$ cat src/rtl/win_cmd_gen_pkg.sv
// Shared definitions for the window command generator: command bit indices,
// repeat-engine state encoding and the direction priority picker.
package win_cmd_gen_pkg;

    localparam int CMD_W   = 7;
    localparam int M_UP    = 0;
    localparam int M_DOWN  = 1;
    localparam int M_LEFT  = 2;
    localparam int M_RIGHT = 3;
    localparam int Z_IN    = 4;
    localparam int Z_OUT   = 5;
    localparam int M_MODE  = 6;

    typedef enum logic [1:0] {
        RPT_IDLE = 2'd0,
        RPT_DLY  = 2'd1,
        RPT_RPT  = 2'd2
    } rpt_state_e;

    // Simultaneous presses resolve up > down > left > right.
    function automatic logic [1:0] dir_pick(input logic [3:0] rise);
        logic [1:0] sel;
        if (rise[M_UP]) begin
            sel = 2'd0;
        end else if (rise[M_DOWN]) begin
            sel = 2'd1;
        end else if (rise[M_LEFT]) begin
            sel = 2'd2;
        end else begin
            sel = 2'd3;
        end
        return sel;
    endfunction

endpackage

$ cat src/rtl/win_cmd_gen_btn_debounce.sv
// Two-flop synchroniser followed by a stable-count debouncer and rising-edge
// detector for one raw push-button.
module btn_debounce #(
    parameter int DEBOUNCE_CYCLES = 500000,
    parameter int CNT_W           = 25
) (
    input  logic clk,
    input  logic rst,
    input  logic raw,
    output logic level,
    output logic rise
);

    logic [1:0]       sync_q, sync_d;
    logic             level_q, level_d;
    logic             level_d1_q;
    logic [CNT_W-1:0] cnt_q, cnt_d;

    // Count consecutive disagreeing samples; any agreeing sample restarts the count.
    always_comb begin
        sync_d  = {sync_q[0], raw};
        level_d = level_q;
        cnt_d   = {CNT_W{1'b0}};
        if (sync_q[1] != level_q) begin
            if (cnt_q == CNT_W'(DEBOUNCE_CYCLES - 1)) begin
                level_d = sync_q[1];
                cnt_d   = {CNT_W{1'b0}};
            end else begin
                cnt_d = cnt_q + CNT_W'(1);
            end
        end else begin
            cnt_d = {CNT_W{1'b0}};
        end
    end

    // Synchroniser, debounced level and its one-cycle delayed copy.
    always_ff @(posedge clk or negedge rst) begin
        if (!rst) begin
            sync_q     <= 2'b00;
            level_q    <= 1'b0;
            level_d1_q <= 1'b0;
            cnt_q      <= {CNT_W{1'b0}};
        end else begin
            sync_q     <= sync_d;
            level_q    <= level_d;
            level_d1_q <= level_q;
            cnt_q      <= cnt_d;
        end
    end

    assign level = level_q;
    assign rise  = level_q & ~level_d1_q;

endmodule

$ cat src/rtl/win_cmd_gen.sv
// Push-button to WIN_CTRL_CMD converter: debounced press pulses, single-owner
// direction auto-repeat, zoom pulses and the move-mode level.
module win_cmd_gen
    import win_cmd_gen_pkg::*;
#(
    parameter int DEBOUNCE_CYCLES = 500000,
    parameter int REPEAT_DELAY    = 25000000,
    parameter int REPEAT_PERIOD   = 5000000,
    parameter int CNT_W           = 25
) (
    input  logic             clk,
    input  logic             rst,
    input  logic             btn_up,
    input  logic             btn_down,
    input  logic             btn_left,
    input  logic             btn_right,
    input  logic             btn_zin,
    input  logic             btn_zout,
    input  logic             btn_mode,
    input  logic             run,
    output logic [CMD_W-1:0] win_ctrl_cmd
);

    logic [3:0]       dir_raw_s, dir_lvl_s, dir_rise_s;
    logic             zin_rise_s, zout_rise_s, mode_rise_s;
    logic             opposite_s, start_s, owner_lvl_s;
    logic             zin_s, zout_s;
    logic [3:0]       dir_pulse_s;
    rpt_state_e       state_q, state_d;
    logic [CNT_W-1:0] cnt_q, cnt_d;
    logic [1:0]       owner_q, owner_d;
    logic             mode_q, mode_d;
    logic [CMD_W-1:0] cmd_q, cmd_d;

    assign dir_raw_s = {btn_right, btn_left, btn_down, btn_up};

    for (genvar i = 0; i < 4; i++) begin : g_dir
        btn_debounce #(.DEBOUNCE_CYCLES(DEBOUNCE_CYCLES), .CNT_W(CNT_W)) u_db (
            .clk(clk), .rst(rst), .raw(dir_raw_s[i]), .level(dir_lvl_s[i]), .rise(dir_rise_s[i])
        );
    end

    btn_debounce #(.DEBOUNCE_CYCLES(DEBOUNCE_CYCLES), .CNT_W(CNT_W)) u_db_zin (
        .clk(clk), .rst(rst), .raw(btn_zin), .level(), .rise(zin_rise_s)
    );
    btn_debounce #(.DEBOUNCE_CYCLES(DEBOUNCE_CYCLES), .CNT_W(CNT_W)) u_db_zout (
        .clk(clk), .rst(rst), .raw(btn_zout), .level(), .rise(zout_rise_s)
    );
    btn_debounce #(.DEBOUNCE_CYCLES(DEBOUNCE_CYCLES), .CNT_W(CNT_W)) u_db_mode (
        .clk(clk), .rst(rst), .raw(btn_mode), .level(), .rise(mode_rise_s)
    );

    // An opposing pair held together blocks any new direction from starting.
    assign opposite_s  = (dir_lvl_s[M_UP] & dir_lvl_s[M_DOWN]) |
                         (dir_lvl_s[M_LEFT] & dir_lvl_s[M_RIGHT]);
    assign start_s     = (|dir_rise_s) & ~opposite_s;
    assign owner_lvl_s = dir_lvl_s[owner_q];
    assign zin_s       = zin_rise_s & ~zout_rise_s;
    assign zout_s      = zout_rise_s & ~zin_rise_s;
    assign mode_d      = mode_q ^ mode_rise_s;

    // Repeat engine next state; losing the owner level wins over any pulse.
    always_comb begin
        state_d = state_q;
        case (state_q)
            RPT_IDLE: begin
                if (start_s) state_d = RPT_DLY;
                else         state_d = RPT_IDLE;
            end
            RPT_DLY: begin
                if (!owner_lvl_s)                                state_d = RPT_IDLE;
                else if (cnt_q == CNT_W'(REPEAT_DELAY - 1))      state_d = RPT_RPT;
                else                                             state_d = RPT_DLY;
            end
            RPT_RPT: begin
                if (!owner_lvl_s) state_d = RPT_IDLE;
                else              state_d = RPT_RPT;
            end
            default: state_d = RPT_IDLE;
        endcase
    end

    // Repeat engine outputs: owner latch, counter and direction pulse.
    always_comb begin
        cnt_d       = {CNT_W{1'b0}};
        owner_d     = owner_q;
        dir_pulse_s = 4'b0000;
        case (state_q)
            RPT_IDLE: begin
                if (start_s) begin
                    owner_d     = dir_pick(dir_rise_s);
                    dir_pulse_s = 4'b0001 << owner_d;
                end else begin
                    owner_d = owner_q;
                end
            end
            RPT_DLY: begin
                if (!owner_lvl_s) begin
                    cnt_d = {CNT_W{1'b0}};
                end else if (cnt_q == CNT_W'(REPEAT_DELAY - 1)) begin
                    dir_pulse_s = 4'b0001 << owner_q;
                end else begin
                    cnt_d = cnt_q + CNT_W'(1);
                end
            end
            RPT_RPT: begin
                if (!owner_lvl_s) begin
                    cnt_d = {CNT_W{1'b0}};
                end else if (cnt_q == CNT_W'(REPEAT_PERIOD - 1)) begin
                    dir_pulse_s = 4'b0001 << owner_q;
                end else begin
                    cnt_d = cnt_q + CNT_W'(1);
                end
            end
            default: begin
                cnt_d = {CNT_W{1'b0}};
            end
        endcase
    end

    assign cmd_d = {mode_d | run, zout_s, zin_s, dir_pulse_s};

    // State register and registered command bus.
    always_ff @(posedge clk or negedge rst) begin
        if (!rst) begin
            state_q <= RPT_IDLE;
            cnt_q   <= {CNT_W{1'b0}};
            owner_q <= 2'd0;
            mode_q  <= 1'b0;
            cmd_q   <= {CMD_W{1'b0}};
        end else begin
            state_q <= state_d;
            cnt_q   <= cnt_d;
            owner_q <= owner_d;
            mode_q  <= mode_d;
            cmd_q   <= cmd_d;
        end
    end

    assign win_ctrl_cmd = cmd_q;

endmodule
$ cat config.mk
export PLATFORM = asap7
export DESIGN_NAME = win_cmd_gen
export DESIGN_NICKNAME = d
export VERILOG_FILES = /design/src/rtl/win_cmd_gen_pkg.sv /design/src/rtl/win_cmd_gen_btn_debounce.sv /design/src/rtl/win_cmd_gen.sv
export SDC_FILE = /design/constraint.sdc
export NUM_CORES = 1
export LEC_CHECK = 0
export BUFFER_PORTS_ARGS = -buffer_cell BUFx2_ASAP7_75t_R
export CAP_MARGIN = 20
export CORE_MARGIN = 0.75
export CORE_UTILIZATION = 30
export CORNER = BC
export DETAILED_ROUTE_END_ITERATION = 12
export SETUP_SLACK_MARGIN = 5.0
export SYNTH_ARGS = -nofsm -noshare
export SYNTH_HDL_FRONTEND = slang
export SYNTH_SLANG_ARGS = --single-unit
$ cat constraint.sdc
# times in ps, capacitances in fF
create_clock -name clk -period 537 [get_ports clk]
set_input_delay 26.85 -clock clk [delete_from_list [all_inputs] [get_ports clk]]
set_output_delay 26.85 -clock clk [all_outputs]
set_load 10 [all_outputs]
$ cat asap7_excerpts/config.mk
# Excerpt of asap7/config.mk
# The design's config.mk overrides what is set with ?=.
export DONT_USE_CELLS          = *x1p*_ASAP7* *xp*_ASAP7*
export DONT_USE_CELLS          += SDF* ICG*
export IO_PLACER_H             ?= M4
export IO_PLACER_V             ?= M5
export PLACE_DENSITY ?= 0.60
export MIN_ROUTING_LAYER       ?= M2
export MIN_CLK_ROUTING_LAYER   ?= M4
export MAX_ROUTING_LAYER       ?= M7
$ cat asap7_excerpts/tech.lef
# Excerpt of asap7/lef/asap7_tech_1x_201209.lef
LAYER M2
  TYPE ROUTING ;
  DIRECTION HORIZONTAL ;
  WIDTH 0.018 ;
  PITCH 0.045 0.036 ;
END M2
LAYER M3
  TYPE ROUTING ;
  DIRECTION VERTICAL ;
  PITCH 0.036 ;
  WIDTH 0.018 ;
END M3
LAYER M4
  TYPE ROUTING ;
  DIRECTION HORIZONTAL ;
  PITCH 0.048 ;
  WIDTH 0.024 ;
END M4
LAYER M5
  TYPE ROUTING ;
  DIRECTION VERTICAL ;
  PITCH 0.048 ;
  WIDTH 0.024 ;
END M5
LAYER M6
  TYPE ROUTING ;
  DIRECTION HORIZONTAL ;
  PITCH 0.064 ;
  WIDTH 0.032 ;
END M6
LAYER M7
  TYPE ROUTING ;
  DIRECTION VERTICAL ;
  PITCH 0.064 ;
  WIDTH 0.032 ;
  TYPE ROUTING ;
  DIRECTION VERTICAL ;
END M7
# Excerpt of asap7/lef/asap7sc7p5t_28_R_1x_220121a.lef
SITE asap7sc7p5t
  CLASS CORE ;
  SIZE 0.054 BY 0.270 ;
END asap7sc7p5t
$ cat asap7_excerpts/setRC.tcl
# Excerpt of asap7/setRC.tcl
# kohm/um and fF/um, for estimates until the routed wires are extracted.
set_layer_rc -layer M2 -resistance 4.62311E-02 -capacitance 1.84542E-01
set_layer_rc -layer M3 -resistance 3.63251E-02 -capacitance 1.53955E-01
set_layer_rc -layer M4 -resistance 2.03083E-02 -capacitance 1.89434E-01
set_layer_rc -layer M5 -resistance 1.93005E-02 -capacitance 1.71593E-01
set_layer_rc -layer M6 -resistance 1.18619E-02 -capacitance 1.76146E-01
set_layer_rc -layer M7 -resistance 1.25311E-02 -capacitance 1.47030E-01
set_wire_rc -signal -resistance 3.23151E-02 -capacitance 1.73323E-01
set_wire_rc -clock -resistance 5.13971E-02 -capacitance 1.44549E-01
$ cat asap7_excerpts/cells.lib
/* An excerpt, not the whole library; the values are those that the flow read. Cells: for some kinds
   of gate, the type with the most total area after synthesis of run 1. It also covers part of the
   worst setup path after layout of run 1. Delay tables are given for some arcs of that path, cut to
   the rows and columns near its slews and loads. Units and nominal conditions, the same in each
   file, are given once. Everything else is left out. */
/* asap7/lib/NLDM/asap7sc7p5t_OA_RVT_FF_nldm_211120.lib.gz */
library (asap7sc7p5t_OA_RVT_FF_nldm_211120) {
  delay_model : table_lookup;
  capacitive_load_unit (1,ff);
  leakage_power_unit : "1pW";
  time_unit : "1ps";
  voltage_unit : "1V";
  nom_temperature : 0;
  nom_voltage : 0.77;
  operating_conditions (PVT_0P77V_0C) {
    process : 1;
    temperature : 0;
    voltage : 0.77;
  }
  lu_table_template (delay_template_7x7_x1) {
    variable_1 : input_net_transition;
    variable_2 : total_output_net_capacitance;
  }
  cell (OAI21x1_ASAP7_75t_R) {
    area : 0.11664;
    pin (Y) {
      direction : output;
      function : "(!A1 * !A2) + (!B)";
      timing () {
        related_pin : "A1";
        timing_sense : negative_unate;
        timing_type : combinational;
        cell_rise (delay_template_7x7_x1) {
          index_1 ("80, 160");
          index_2 ("0.72, 1.44");
          values ( \
            "19.9028, 23.8258", \
            "27.3357, 32.2726" \
          );
        }
      }
    }
    pin (A1) {
      direction : input;
      capacitance : 1.23921;
    }
    pin (A2) {
      direction : input;
      capacitance : 1.07892;
    }
    pin (B) {
      direction : input;
      capacitance : 1.37889;
    }
  }
}
/* asap7/lib/NLDM/asap7sc7p5t_SIMPLE_RVT_FF_nldm_211120.lib.gz */
library (asap7sc7p5t_SIMPLE_RVT_FF_nldm_250407) {
  lu_table_template (delay_template_7x7) {
    variable_1 : input_net_transition;
    variable_2 : total_output_net_capacitance;
  }
  cell (AND3x1_ASAP7_75t_R) {
    area : 0.08748;
    cell_leakage_power : 64.4823;
    leakage_power () {
      value : 64.4823;
    }
    pin (Y) {
      direction : output;
      function : "(A * B * C)";
    }
    pin (A) {
      direction : input;
      capacitance : 0.653322;
    }
    pin (B) {
      direction : input;
      capacitance : 0.612447;
    }
    pin (C) {
      direction : input;
      capacitance : 0.645417;
    }
  }
  cell (AND3x2_ASAP7_75t_R) {
    area : 0.10206;
    pin (Y) {
      direction : output;
      function : "(A * B * C)";
      timing () {
        related_pin : "C";
        timing_sense : positive_unate;
        timing_type : combinational;
        cell_rise (delay_template_7x7) {
          index_1 ("10, 20, 40, 80");
          index_2 ("1.44, 2.88");
          values ( \
            "21.5565, 24.4839", \
            "22.8341, 25.763", \
            "24.8464, 27.8319", \
            "27.9655, 31.0326" \
          );
        }
      }
    }
    pin (A) {
      direction : input;
      capacitance : 0.654126;
    }
    pin (B) {
      direction : input;
      capacitance : 0.612335;
    }
    pin (C) {
      direction : input;
      capacitance : 0.645518;
    }
  }
  cell (NAND2x1_ASAP7_75t_R) {
    area : 0.08748;
    cell_leakage_power : 73.0228;
    leakage_power () {
      value : 73.0228;
    }
    pin (Y) {
      direction : output;
      function : "(!A) + (!B)";
    }
    pin (A) {
      direction : input;
      capacitance : 1.07898;
    }
    pin (B) {
      direction : input;
      capacitance : 1.08055;
    }
  }
  cell (OR3x2_ASAP7_75t_R) {
    area : 0.10206;
    pin (Y) {
      direction : output;
      function : "(A) + (B) + (C)";
      timing () {
        related_pin : "A";
        timing_sense : positive_unate;
        timing_type : combinational;
        cell_fall (delay_template_7x7) {
          index_1 ("20, 40, 80");
          index_2 ("2.88, 5.76, 11.52");
          values ( \
            "29.7121, 34.4338, 42.3575", \
            "35.246, 39.9826, 47.9098", \
            "43.2826, 48.1743, 56.2906" \
          );
        }
      }
    }
    pin (A) {
      direction : input;
      capacitance : 0.654571;
    }
    pin (B) {
      direction : input;
      capacitance : 0.613134;
    }
    pin (C) {
      direction : input;
      capacitance : 0.643408;
    }
  }
}
/* asap7/lib/NLDM/asap7sc7p5t_SEQ_RVT_FF_nldm_220123.lib */
library (asap7sc7p5t_SEQ_RVT_FF_nldm_220123) {
  lu_table_template (delay_template_7x7) {
    variable_1 : input_net_transition;
    variable_2 : total_output_net_capacitance;
  }
  cell (DFFASRHQNx1_ASAP7_75t_R) {
    area : 0.37908;
    leakage_power () {
      value : 190.671;
    }
    pin (QN) {
      direction : output;
      function : "IQN";
      timing () {
        related_pin : "CLK";
        timing_sense : non_unate;
        timing_type : rising_edge;
        cell_fall (delay_template_7x7) {
          index_1 ("5, 10, 20");
          index_2 ("2.88, 5.76");
          values ( \
            "46.7566, 56.3899", \
            "48.2945, 57.9249", \
            "51.0991, 60.73" \
          );
        }
      }
    }
    pin (CLK) {
      direction : input;
      capacitance : 0.503152;
    }
    pin (D) {
      direction : input;
      capacitance : 0.623429;
    }
    pin (RESETN) {
      direction : input;
      capacitance : 0.802909;
    }
    pin (SETN) {
      direction : input;
      capacitance : 1.16446;
    }
    ff (IQN,IQNN) {
      clear : "!SETN";
      clocked_on : "CLK";
      next_state : "!D";
      preset : "!RESETN";
    }
  }
}
======== Cells and area after synthesis of run 1, for the excerpt's cell types ========
cells by type
  library cell      count  area of all instances (µm²)
  DFFASRHQNx1       240    90.979
  AND3x1            131    11.460
  NAND2x1           112    9.798
  OAI21x1           57     6.648
  AND3x2            1      0.102
  OR3x2             1      0.102
  other types (29)  528    51.117
  all cells         1,070  170.207

======== Worst setup path after layout of run 1, arc by arc ========
Extracted parasitics: loads include the wires, and delays are computed at the effective capacitance, not at the whole load.
launch
  path kind ............................... register to register
  clock arrival at the launching flip-flop .. 61.5 ps
arcs
  library cell  timing arc  edges         input wire delay (ps)  input transition (ps)  fanout  load (fF)  arc delay (ps)
  DFFASRHQNx1   CLK to QN   rise to fall  0.0                    12.3                   5       4.26       53.4
  OR5x1         E to Y      fall to fall  0.2                    35.0                   9       7.44       56.3
  OR3x2         A to Y      fall to fall  0.9                    46.9                   6       4.69       39.3
  OR4x1         D to Y      fall to fall  0.7                    20.3                   15      14.39      62.6
  OAI21x1       A1 to Y     fall to rise  3.1                    81.7                   1       0.73       20.1
  AND3x2        C to Y      rise to rise  0.1                    23.0                   1       0.68       21.6
end of the path
  data arrival time ....................... 319.9 ps
  data required time ...................... 584.8 ps
  path slack .............................. 264.9 ps

==> results of run 1 <==
## routing by layer
layer	routed length [um]	up-vias
M7	0	-
M6	0	0
M5	38	0
M4	152	28
M3	1350	388
M2	1180	6285
M1	-	4057
## sequential cells by signal (all words and copies together) (netlist names), 2 cells and up
| register | cells |
|---|---|
| state_q | 2 |
| g_dir.u_db.sync_q | 8 |
| g_dir.u_db.level_d1_q | 4 |
| u_db_mode.sync_q | 2 |
| u_db_mode.cnt_q | 25 |
| u_db_zout.sync_q | 2 |
| win_ctrl_cmd | 7 |
| g_dir.u_db.level | 4 |
| u_db_zin.cnt_q | 25 |
| u_db_zout.cnt_q | 25 |
| u_db_zin.sync_q | 2 |
| cnt_q | 25 |
| g_dir.u_db.cnt_q | 100 |
| owner_q | 2 |
## logic make-up after synthesis
| logic type | after synthesis | synth area share |
|---|---|---|
| AOI/OAI and AO/OA | 128 | 0.0857 |
| buffers and inverters | 104 | 0.0360 |
| and+or+nand+nor | 549 | 0.298 |
| other | 1 | 0.000257 |
| DFF | 240 | 0.535 |
| xor gates and xnor gates | 48 | 0.0452 |
## final cells by class
class                           instances  area (um^2)  share of cell area
Tie cell                              240         10.5              0.0548
Clock inverter                          3        0.219             0.00114
Clock buffer                           21         5.34              0.0278
Inverter                               62         2.71              0.0141
Timing Repair Buffer                   50         3.83              0.0200
Multi-Input combinational cell        725         73.1               0.381
Tap cell                              174         5.07              0.0265
Sequential cell                       240         91.0               0.475
## metrics by stage
| step | hold WS, ps | util | instance area (um^2) |
|---|---|---|---|
| floorplan | 9.95 | - | 181 |
| global placement | 28.0 | 0.329 | 184 |
| detailed placement | 28.0 | 0.329 | 184 |
| CTS | 6.33 | 0.343 | 192 |
| global route | 4.33 | 0.343 | 192 |
| finish | 0.896 | 0.343 | 192 |
## worst paths after layout
| kind | end | slack (ps) | cells past startpoint |
|---|---|---|---|
| min in group clk | g_dir[2].u_db.sync_q[0]$_DFF_PN0_ | 8 | 5 |
| min reg2reg | u_db_zin.sync_q[1]$_DFF_PN0_ | 32 | 1 |
| max | u_db_mode.cnt_q[24]$_DFF_PN0_ | 265 | 5 |
| max reg2reg | u_db_mode.cnt_q[24]$_DFF_PN0_ | 265 | 5 |
| max in group asynchronous | g_dir[2].u_db.cnt_q[12]$_DFF_PN0_ | 396 | 3 |
| min | u_db_zin.cnt_q[21]$_DFF_PN0_ | 0.9 | 2 |
## repair_timing
item / 4_1_cts / 5_1_grt
resized for setup: 0 / 0
hold endpoints to repair: 11 / 0
hold buffers: 32 / 0
## cell usage after synthesis
master         n  area, um^2
AND2x2        39        3.41
AND2x4         1       0.146
AND3x1       131        11.5
AND3x2         1       0.102
AND4x1        22        2.25
AND4x2         1       0.117
AND5x1        10        1.17
AO21x1         7       0.612
AO22x1         2       0.262
AOI21x1        4       0.467
BUFx2         30        2.19
BUFx3          9       0.787
BUFx6f         3       0.437
DFFASRHQNx1  240        91.0
INVx1         62        2.71
NAND2x1      112        9.80
NAND3x1        2       0.321
NOR2x1        19        1.66
NOR3x1         2       0.321
OA211x2       35        4.08
OA21x2        21        2.14
OA31x2         1       0.219
OAI21x1       57        6.65
OAI22x1        1       0.146
OR2x2         40        3.50
OR2x4          1       0.117
OR3x1         83        7.26
OR3x2          1       0.102
OR3x4          1       0.131
OR4x1         53        5.41
OR5x1         29        3.38
OR5x2          1       0.131
TIEHIx1        1      0.0437
XNOR2x2        4       0.642
XOR2x2        44        7.06
## worst reg2reg max path, stage by stage, from the launching register on
cell and delay (ps):
DFFASRHQNx1 53, OR5x1 56, OR3x2 40, OR4x1 63, OAI21x1 23, AND3x2 22
## power breakdown
group	internal (mW)	switching [mW]
Combinational	0.0185	0.0435
Clock	0.278	0.234
Sequential	0.389	0.00836
==> out/summary.log, run 1 <==
INFO  grt            m3_usage=0.102
INFO  clock_network  clock_path_buffers=3
INFO  sta            final_max_slew_viol_count=0
INFO  worst_setup_path critPathBufInv=0
INFO  route          ant_nets=0
INFO  worst_setup_path worst_r2r_startpoint=u_db_mode.cnt_q[0]$_DFF_PN0_
INFO  power          peak_ir_drop_on_the_vdd_network=0.00278V
INFO  final_layout   flow.area_growth_from_synthesis=12.6%
INFO  sta            final.min_clock_period=272ps
INFO  run            number_of_max_capacitance_violations_reported=0
INFO  sta            setup-tns-final=0ps
INFO  route          viasPerCell=7.10
INFO  clock_network  cts_tree=done
INFO  grt            m2_usage=0.131
INFO  final_layout   final_cell_count_no_fill=1515
INFO  clock_network  cts_inserted_buffers=14
INFO  place          port-buffer-count=16
INFO  sta            post-route-worst-setup-slack=265ps
INFO  route          route.detailed.drc=0
INFO  final_layout   antenna-diode-count=0
INFO  worst_setup_path endpoint_kind=flip-flop
INFO  power          power_per_cell_area=5060nW/um^2
INFO  place          dpl.cell_count=1459
INFO  floorplan      die_width=25.3um
INFO  outcome        status=finished, final reports clean
INFO  logic_synthesis synth.distinct_cells=35
INFO  worst_setup_path cp_cell_sequence=OR5x1 > OR3x2 > OR4x1 > OAI21x1 > AND3x2
INFO  grt            number_of_global_route_vias_before_repair=9685
INFO  worst_setup_path timing.critical_path.required=585ps
INFO  route          total_wire_length_after_detailed_routing=2720um
INFO  final_layout   commonest_non_fill_non_tap_cells_in_the_layout=240 x DFFASRHQNx1, 240 x TIEHIx1, 131 x AND3x1, 112 x NAND2x1, 83 x OR3x1
INFO  clock_network  ctsRootBufferMaster=BUFx8
INFO  sta            timing.slew.headroom=0.259
INFO  sta            clock_skew=6.79ps
INFO  floorplan      coreArea=558um^2
INFO  sta            maxClockFrequency=3680MHz
INFO  place          hpwl=1800um
INFO  route          routed-via-count=10.8k
INFO  route          initialDrtViolationCount=287
INFO  sta            worstMarginPinSlew=237ps
INFO  floorplan      dieArea=641um^2
INFO  logic_synthesis synth_warn=1
INFO  route          route.detailed.wl_per_inst=1.80um
INFO  worst_setup_path slowest_delay=63ps
INFO  sta            timing.final.crit_share=0.507
INFO  floorplan      fp-row-count=87
INFO  sta            hold_viol=0
INFO  logic_synthesis postSynthRegisterBits=240
INFO  final_layout   nFillCells=2558
INFO  sta            rsz0062_at_grt=no
INFO  power          cellLeakagePower=83.9nW
INFO  floorplan      io-pin-count=17
INFO  floorplan      die_y=25.3um
INFO  clock_network  post-cts-setup-buffer-count=0
INFO  clock_network  worst_skew_pair.late_latency=63ps
INFO  worst_setup_path critPathLaunch=u_db_mode.cnt_q[0]$_DFF_PN0_
INFO  logic_synthesis synth-seq-area-share=0.535
INFO  worst_setup_path worst-path-max-fanout=15
INFO  sta            setup_violations=0
INFO  clock_network  worst_setup_hold_path_clk_slew=14ps
INFO  worst_setup_path timing.setup.critical_path_class=reg2reg
INFO  final_layout   final_nets=1343
INFO  grt            grt_max_degree=128
INFO  clock_network  htree_levels=1
INFO  logic_synthesis postSynthCellCount=1070
INFO  grt            grt_util_all_layers=0.0509
INFO  route          drt_pass1_iterations=4
INFO  place          placement.setup.worst_slack=269ps
INFO  logic_synthesis netlist_area=170um^2
INFO  grt            groute.layer.m4.usage=0.0103
INFO  worst_setup_path crit_path_top_delay_cell=OR4x1
INFO  worst_setup_path crit_family=simple AND/OR/NAND/NOR gates
INFO  floorplan      starting_density_of_the_core=0.305
INFO  grt            gr-total-overflow=0
INFO  worst_setup_path critical_path_arrival=320ps
INFO  grt            grt_most_used_layer=M2
INFO  worst_setup_path startpoint_type=flip-flop
INFO  logic_synthesis per_instance_average_area_after_synthesis=0.159um^2
INFO  clock_network  cts.sink_count=240
INFO  power          power=971uW
INFO  worst_hold_path holdCritPathClass=in2async
INFO  grt            first_pass_grt_wire_length=4560um
INFO  final_layout   drive_above_1_share=0.198
INFO  place          place_congestion=0.540
Note: power is estimated with default switching activity, not from simulation.
==> run 2: changes to the inputs <==
- clock period: 537 -> 240 ps (I/O delays scaled with it)
==> out/summary.log, run 2 (synthesis gave the netlist of run 1 again) <==
INFO  floorplan      fp-row-count=87
INFO  place          placed_area=191um^2
INFO  final_layout   flow.area_growth_from_synthesis=17.8%
INFO  floorplan      coreArea=558um^2
INFO  sta            timing.final.crit_share=0.957
INFO  clock_network  htree_levels=1
INFO  worst_setup_path timing.critical_path.required=289ps
INFO  grt            grt_max_degree=85
INFO  sta            maxClockFrequency=4360MHz
INFO  floorplan      dieArea=641um^2
INFO  sta            post-route-worst-setup-slack=10.4ps
INFO  sta            setup-tns-final=0ps
INFO  floorplan      io-pin-count=17
INFO  worst_setup_path endpoint_kind=flip-flop
INFO  place          port-buffer-count=16
INFO  route          initialDrtViolationCount=251
INFO  place          dpl.cell_count=1542
INFO  power          peak_ir_drop_on_the_vdd_network=0.00665V
INFO  place          placement.setup.worst_slack=15.9ps
INFO  clock_network  worst_setup_hold_path_clk_slew=16ps
INFO  clock_network  worst_skew_pair.late_latency=67ps
INFO  sta            hold_viol=0
INFO  final_layout   final_nets=1439
INFO  power          cellLeakagePower=96.6nW
INFO  grt            first_pass_grt_wire_length=4850um
INFO  sta            timing.slew.headroom=0.344
INFO  route          routed-wl-m3=1440um
INFO  final_layout   registers.top_by_ff_count=g_dir.u_db.cnt_q
INFO  clock_network  cts_resized=0
INFO  worst_setup_path worst-path-max-fanout=10
INFO  final_layout   final_area=201um^2
INFO  place          place_congestion=0.538
INFO  floorplan      starting_density_of_the_core=0.305
INFO  route          viasPerCell=7.00
INFO  final_layout   final_core_utilization=0.359
INFO  final_layout   commonest_non_fill_non_tap_cells_in_the_layout=240 x DFFASRHQNx1, 240 x TIEHIx1, 131 x AND3x1, 112 x NAND2x1
INFO  worst_setup_path timing.setup.critical_path_class=reg2reg
INFO  route          route.detailed.wl_per_inst=1.82um
INFO  clock_network  ctsRootBufferMaster=BUFx8
INFO  final_layout   final_cell_count_no_fill=1611
INFO  worst_setup_path critical_path_arrival=279ps
INFO  grt            number_of_global_route_vias_before_repair=10.4k
INFO  sta            clock_skew=7.15ps
INFO  sta            setup_violations=0
INFO  worst_setup_path startpoint_type=flip-flop
INFO  clock_network  clock_path_buffers=3
INFO  power          power_per_cell_area=11200nW/um^2
INFO  clock_network  cts_tree=done
INFO  route          route.detailed.drc=0
INFO  sta            worstMarginPinSlew=210ps
INFO  sta            final.min_clock_period=230ps
INFO  route          routed-via-count=11.3k
INFO  outcome        status=finished, final reports clean
INFO  place          hpwl=1980um
INFO  run            number_of_max_capacitance_violations_reported=0
INFO  clock_network  cts.sink_count=240
INFO  route          dr_wl_m4=146um
INFO  sta            final_max_slew_viol_count=0
INFO  grt            gr-total-overflow=0
INFO  grt            grt_util_all_layers=0.0542
INFO  worst_setup_path r2r_slack=10ps
INFO  clock_network  cts_inserted_buffers=15
INFO  route          detail_route.wirelength.m2=1290um
INFO  power          power=2.24mW
INFO  floorplan      die_width=25.3um
INFO  floorplan      die_y=25.3um
INFO  route          drt_pass1_iterations=4
INFO  route          ant_nets=0
INFO  worst_hold_path holdCritPathClass=in2reg
INFO  sta            hold_ws=3.64ps
INFO  final_layout   largest_register_ffs=100
INFO  sta            rsz0062_at_grt=yes
INFO  final_layout   drive_above_1_share=0.252
INFO  final_layout   antenna-diode-count=0
INFO  route          total_wire_length_after_detailed_routing=2930um
-- run 2: layout make-up --
cell class | count | area [um^2]
Tap cell | 174 | 5.07
Clock inverter | 4 | 0.671
Inverter | 62 | 2.71
Tie cell | 240 | 10.5
Clock buffer | 21 | 5.44
Multi-Input combinational cell | 726 | 73.2
Fill cell | 2595 | 358
Timing Repair Buffer | 144 | 12.0
Sequential cell | 240 | 91.0
-- run 2: power by group --
part           internal (mW)  switching, mW
logic                 0.0555          0.109
clock network          0.645          0.554
registers              0.870         0.0110
total                   1.57          0.674
-- run 2: worst paths after layout --
check	from	endpoint	cells past startpoint
max in group asynchronous	rst	cnt_q[16]$_DFF_PN0_	5
setup / recovery	u_db_zout.cnt_q[2]$_DFF_PN0_	u_db_zout.cnt_q[22]$_DFF_PN0_	5
hold / removal	btn_down	g_dir[1].u_db.sync_q[0]$_DFF_PN0_	6
setup reg to reg	u_db_zout.cnt_q[2]$_DFF_PN0_	u_db_zout.cnt_q[22]$_DFF_PN0_	5
hold reg to reg	g_dir[2].u_db.sync_q[0]$_DFF_PN0_	g_dir[2].u_db.sync_q[1]$_DFF_PN0_	1
min in group asynchronous	rst	g_dir[2].u_db.cnt_q[23]$_DFF_PN0_	5
-- run 2: worst max-delay path, cell delays in order, from the launching register on --
cell and delay [ps]:
DFFASRHQNx1 52, OR5x1 38, OR4x1 48, OR5x1 44
NAND2x1 10, OA211x2 21
-- run 2: metal layers --
layer / share of wire / vias up / track usage
M1: - / 4252 / -
M6: 0 / 0 / 0
M7: 0 / - / 0
M5: 0.016 / 0 / 0.00717
M2: 0.44 / 6623 / 0.139
M4: 0.050 / 29 / 0.00989
M3: 0.49 / 367 / 0.108
-- run 2: repair_timing --
action	CTS	global route
setup endpoints to repair	0	10
setup buffers	0	0
hold buffers	43	0
hold endpoints to repair	248	0
==> run 3: changes to the inputs <==
- BUFFER_PORTS_ARGS: -buffer_cell BUFx2_ASAP7_75t_R -> not set
- DONT_BUFFER_PORTS: not set -> 1
- HOLD_SLACK_MARGIN: not set -> 15.0
==> out/summary.log, run 3 (synthesis gave the netlist of run 1 again) <==
INFO  outcome        status=complete, but fails checks
INFO  outcome        failed_checks=slew limit
INFO  route          top_layer=M5
INFO  route          route.detailed.wl_per_inst=1.78um
INFO  power          cellLeakagePower=96.7nW
INFO  sta            final.min_clock_period=231ps
INFO  sta            setup-tns-final=0ps
INFO  clock_network  worst_skew_pair.late_latency=65ps
INFO  route          initialDrtViolationCount=207
INFO  route          dr_wl_m4=151um
INFO  worst_setup_path critical_path_arrival=289ps
INFO  sta            final_max_slew_viol_count=56
INFO  route          routed-via-count=11.2k
INFO  floorplan      io-pin-count=17
INFO  power          peak_ir_drop_on_the_vdd_network=0.00615V
INFO  worst_setup_path cp_cell_sequence=OR4x1 > OR5x1 > OR5x1 > AND4x2 > OA211x2
INFO  route          drt_pass1_iterations=4
INFO  worst_setup_path worst-path-max-fanout=26
INFO  worst_setup_path timing.critical_path.required=298ps
INFO  place          port-buffer-count=0
INFO  route          total_wire_length_after_detailed_routing=2880um
INFO  sta            rsz0062_at_grt=no
INFO  clock_network  cts_inserted_buffers=14
INFO  worst_setup_path startpoint_type=flip-flop
INFO  final_layout   drive_above_1_share=0.256
INFO  final_layout   antenna-diode-count=0
INFO  clock_network  ctsRootBufferMaster=BUFx8
INFO  worst_setup_path endpoint_kind=flip-flop
INFO  worst_setup_path crit_family=simple AND/OR/NAND/NOR gates
INFO  final_layout   multi_input_comb_area=73.1um^2
INFO  worst_setup_path slowest_delay=45ps
INFO  clock_network  clock_path_buffers=3
INFO  clock_network  htree_levels=1
INFO  sta            setup_violations=0
INFO  clock_network  worst_setup_hold_path_clk_slew=19ps
INFO  route          route.detailed.drc=0
INFO  sta            hold_viol=0
INFO  sta            maxClockFrequency=4330MHz
INFO  floorplan      die_width=25.3um
INFO  final_layout   registers.top_by_ff_count=g_dir.u_db.cnt_q
INFO  grt            grt_util_all_layers=0.0535
INFO  route          detail_route.wirelength.m2=1240um
INFO  floorplan      coreArea=558um^2
INFO  sta            timing.slew.headroom=-0.0453
INFO  route          routed-wl-m3=1440um
INFO  worst_hold_path holdCritPathClass=in2async
INFO  final_layout   largest_register_ffs=100
INFO  final_layout   final_nets=1445
INFO  sta            worstMarginPinSlew=334ps
INFO  final_layout   flow.area_growth_from_synthesis=17.9%
INFO  worst_setup_path critPathBufInv=0
INFO  floorplan      die_y=25.3um
INFO  final_layout   nFillCells=2563
INFO  sta            hold_ws=6.13ps
INFO  route          ant_nets=0
INFO  floorplan      dieArea=641um^2
INFO  sta            timing.final.crit_share=0.962
INFO  final_layout   regArea=91.0um^2
INFO  grt            grt_max_degree=241
INFO  worst_setup_path critPathMostFrequentCell=OR5x1
INFO  place          hpwl=1910um
INFO  power          power=2.16mW
INFO  worst_setup_path crit_path_top_delay_cell=DFFASRHQNx1
INFO  sta            clock_skew=8.31ps
INFO  floorplan      starting_density_of_the_core=0.305
INFO  clock_network  cts_tree=done
INFO  run            number_of_max_capacitance_violations_reported=0
INFO  place          place_congestion=0.534
INFO  grt            number_of_global_route_vias_before_repair=10.4k
INFO  floorplan      fp-row-count=87
INFO  clock_network  cts.sink_count=240
INFO  power          power_per_cell_area=10800nW/um^2
INFO  grt            first_pass_grt_wire_length=4790um
INFO  worst_setup_path r2r_slack=9ps
INFO  worst_setup_path timing.setup.critical_path_class=reg2reg
INFO  final_layout   commonest_non_fill_non_tap_cells_in_the_layout=240 x DFFASRHQNx1, 240 x TIEHIx1, 131 x AND3x1, 112 x NAND2x1, 85 x BUFx3
INFO  route          viasPerCell=6.94
INFO  grt            gr-total-overflow=0
run 3: metal layers:
metal / up-vias / GRT usage
M1: 4261 / -
M2: 6572 / 0.134
M3: 361 / 0.109
M4: 33 / 0.0103
M5: 0 / 0.00610
M6: 0 / 0
M7: - / 0
run 3: stage by stage:
stage                      util  area, um^2  worst slack [ps]  instances
after floorplan               -         181              4.38       1309
after global placement    0.340         190              15.3       1527
after detailed placement  0.340         190              12.5       1527
after CTS                 0.357         200              10.2       1607
after global routing      0.359         201              5.41       1617
final                     0.359         201              9.23       1617
run 3: final cells by class:
class                      instances  share of cell area
sequential                       240               0.454
clock buffer                      17              0.0233
tie                              240              0.0523
tap                              174              0.0253
clock inverter                     7             0.00407
inverter                          62              0.0135
timing repair buffer             152              0.0636
multi-input combinational        725               0.364
run 3: timing repair:
| action | CTS | global route |
|---|---|---|
| hold buffers | 56 | 9 |
| setup buffers | 0 | 0 |
| endpoints found under the setup margin | 0 | 2 |
| endpoints found under the hold margin | 248 | 204 |
| resized for setup | 0 | 0 |
run 3: worst reg2reg max path: stages (launching register included):
cell and delay (ps):
DFFASRHQNx1 45, OR4x1 29, OR5x1 39, OR5x1 34, AND4x2 39, OA211x2 38
run 3: worst paths after layout:
| kind | cells past startpoint | start | endpoint |
|---|---|---|---|
| worst max register to register | 5 | cnt_q[12]$_DFF_PN0_ | cnt_q[2]$_DFF_PN0_ |
| worst min-delay path | 6 | rst | g_dir[0].u_db.cnt_q[9]$_DFF_PN0_ |
| min in group clk | 7 | btn_mode | u_db_mode.sync_q[0]$_DFF_PN0_ |
| max in group asynchronous | 6 | rst | g_dir[1].u_db.cnt_q[6]$_DFF_PN0_ |
| worst min register to register | 1 | g_dir[3].u_db.sync_q[0]$_DFF_PN0_ | g_dir[3].u_db.sync_q[1]$_DFF_PN0_ |
| worst max-delay path | 5 | cnt_q[12]$_DFF_PN0_ | cnt_q[2]$_DFF_PN0_ |
run 3: power by group:
group | leakage [nW] | total, mW | internal [mW] | switching, mW
sequential | 24.3 | 0.879 | 0.869 | 0.0105
combinational | 67.3 | 0.170 | 0.0596 | 0.110
clock | 5.10 | 1.11 | 0.564 | 0.547
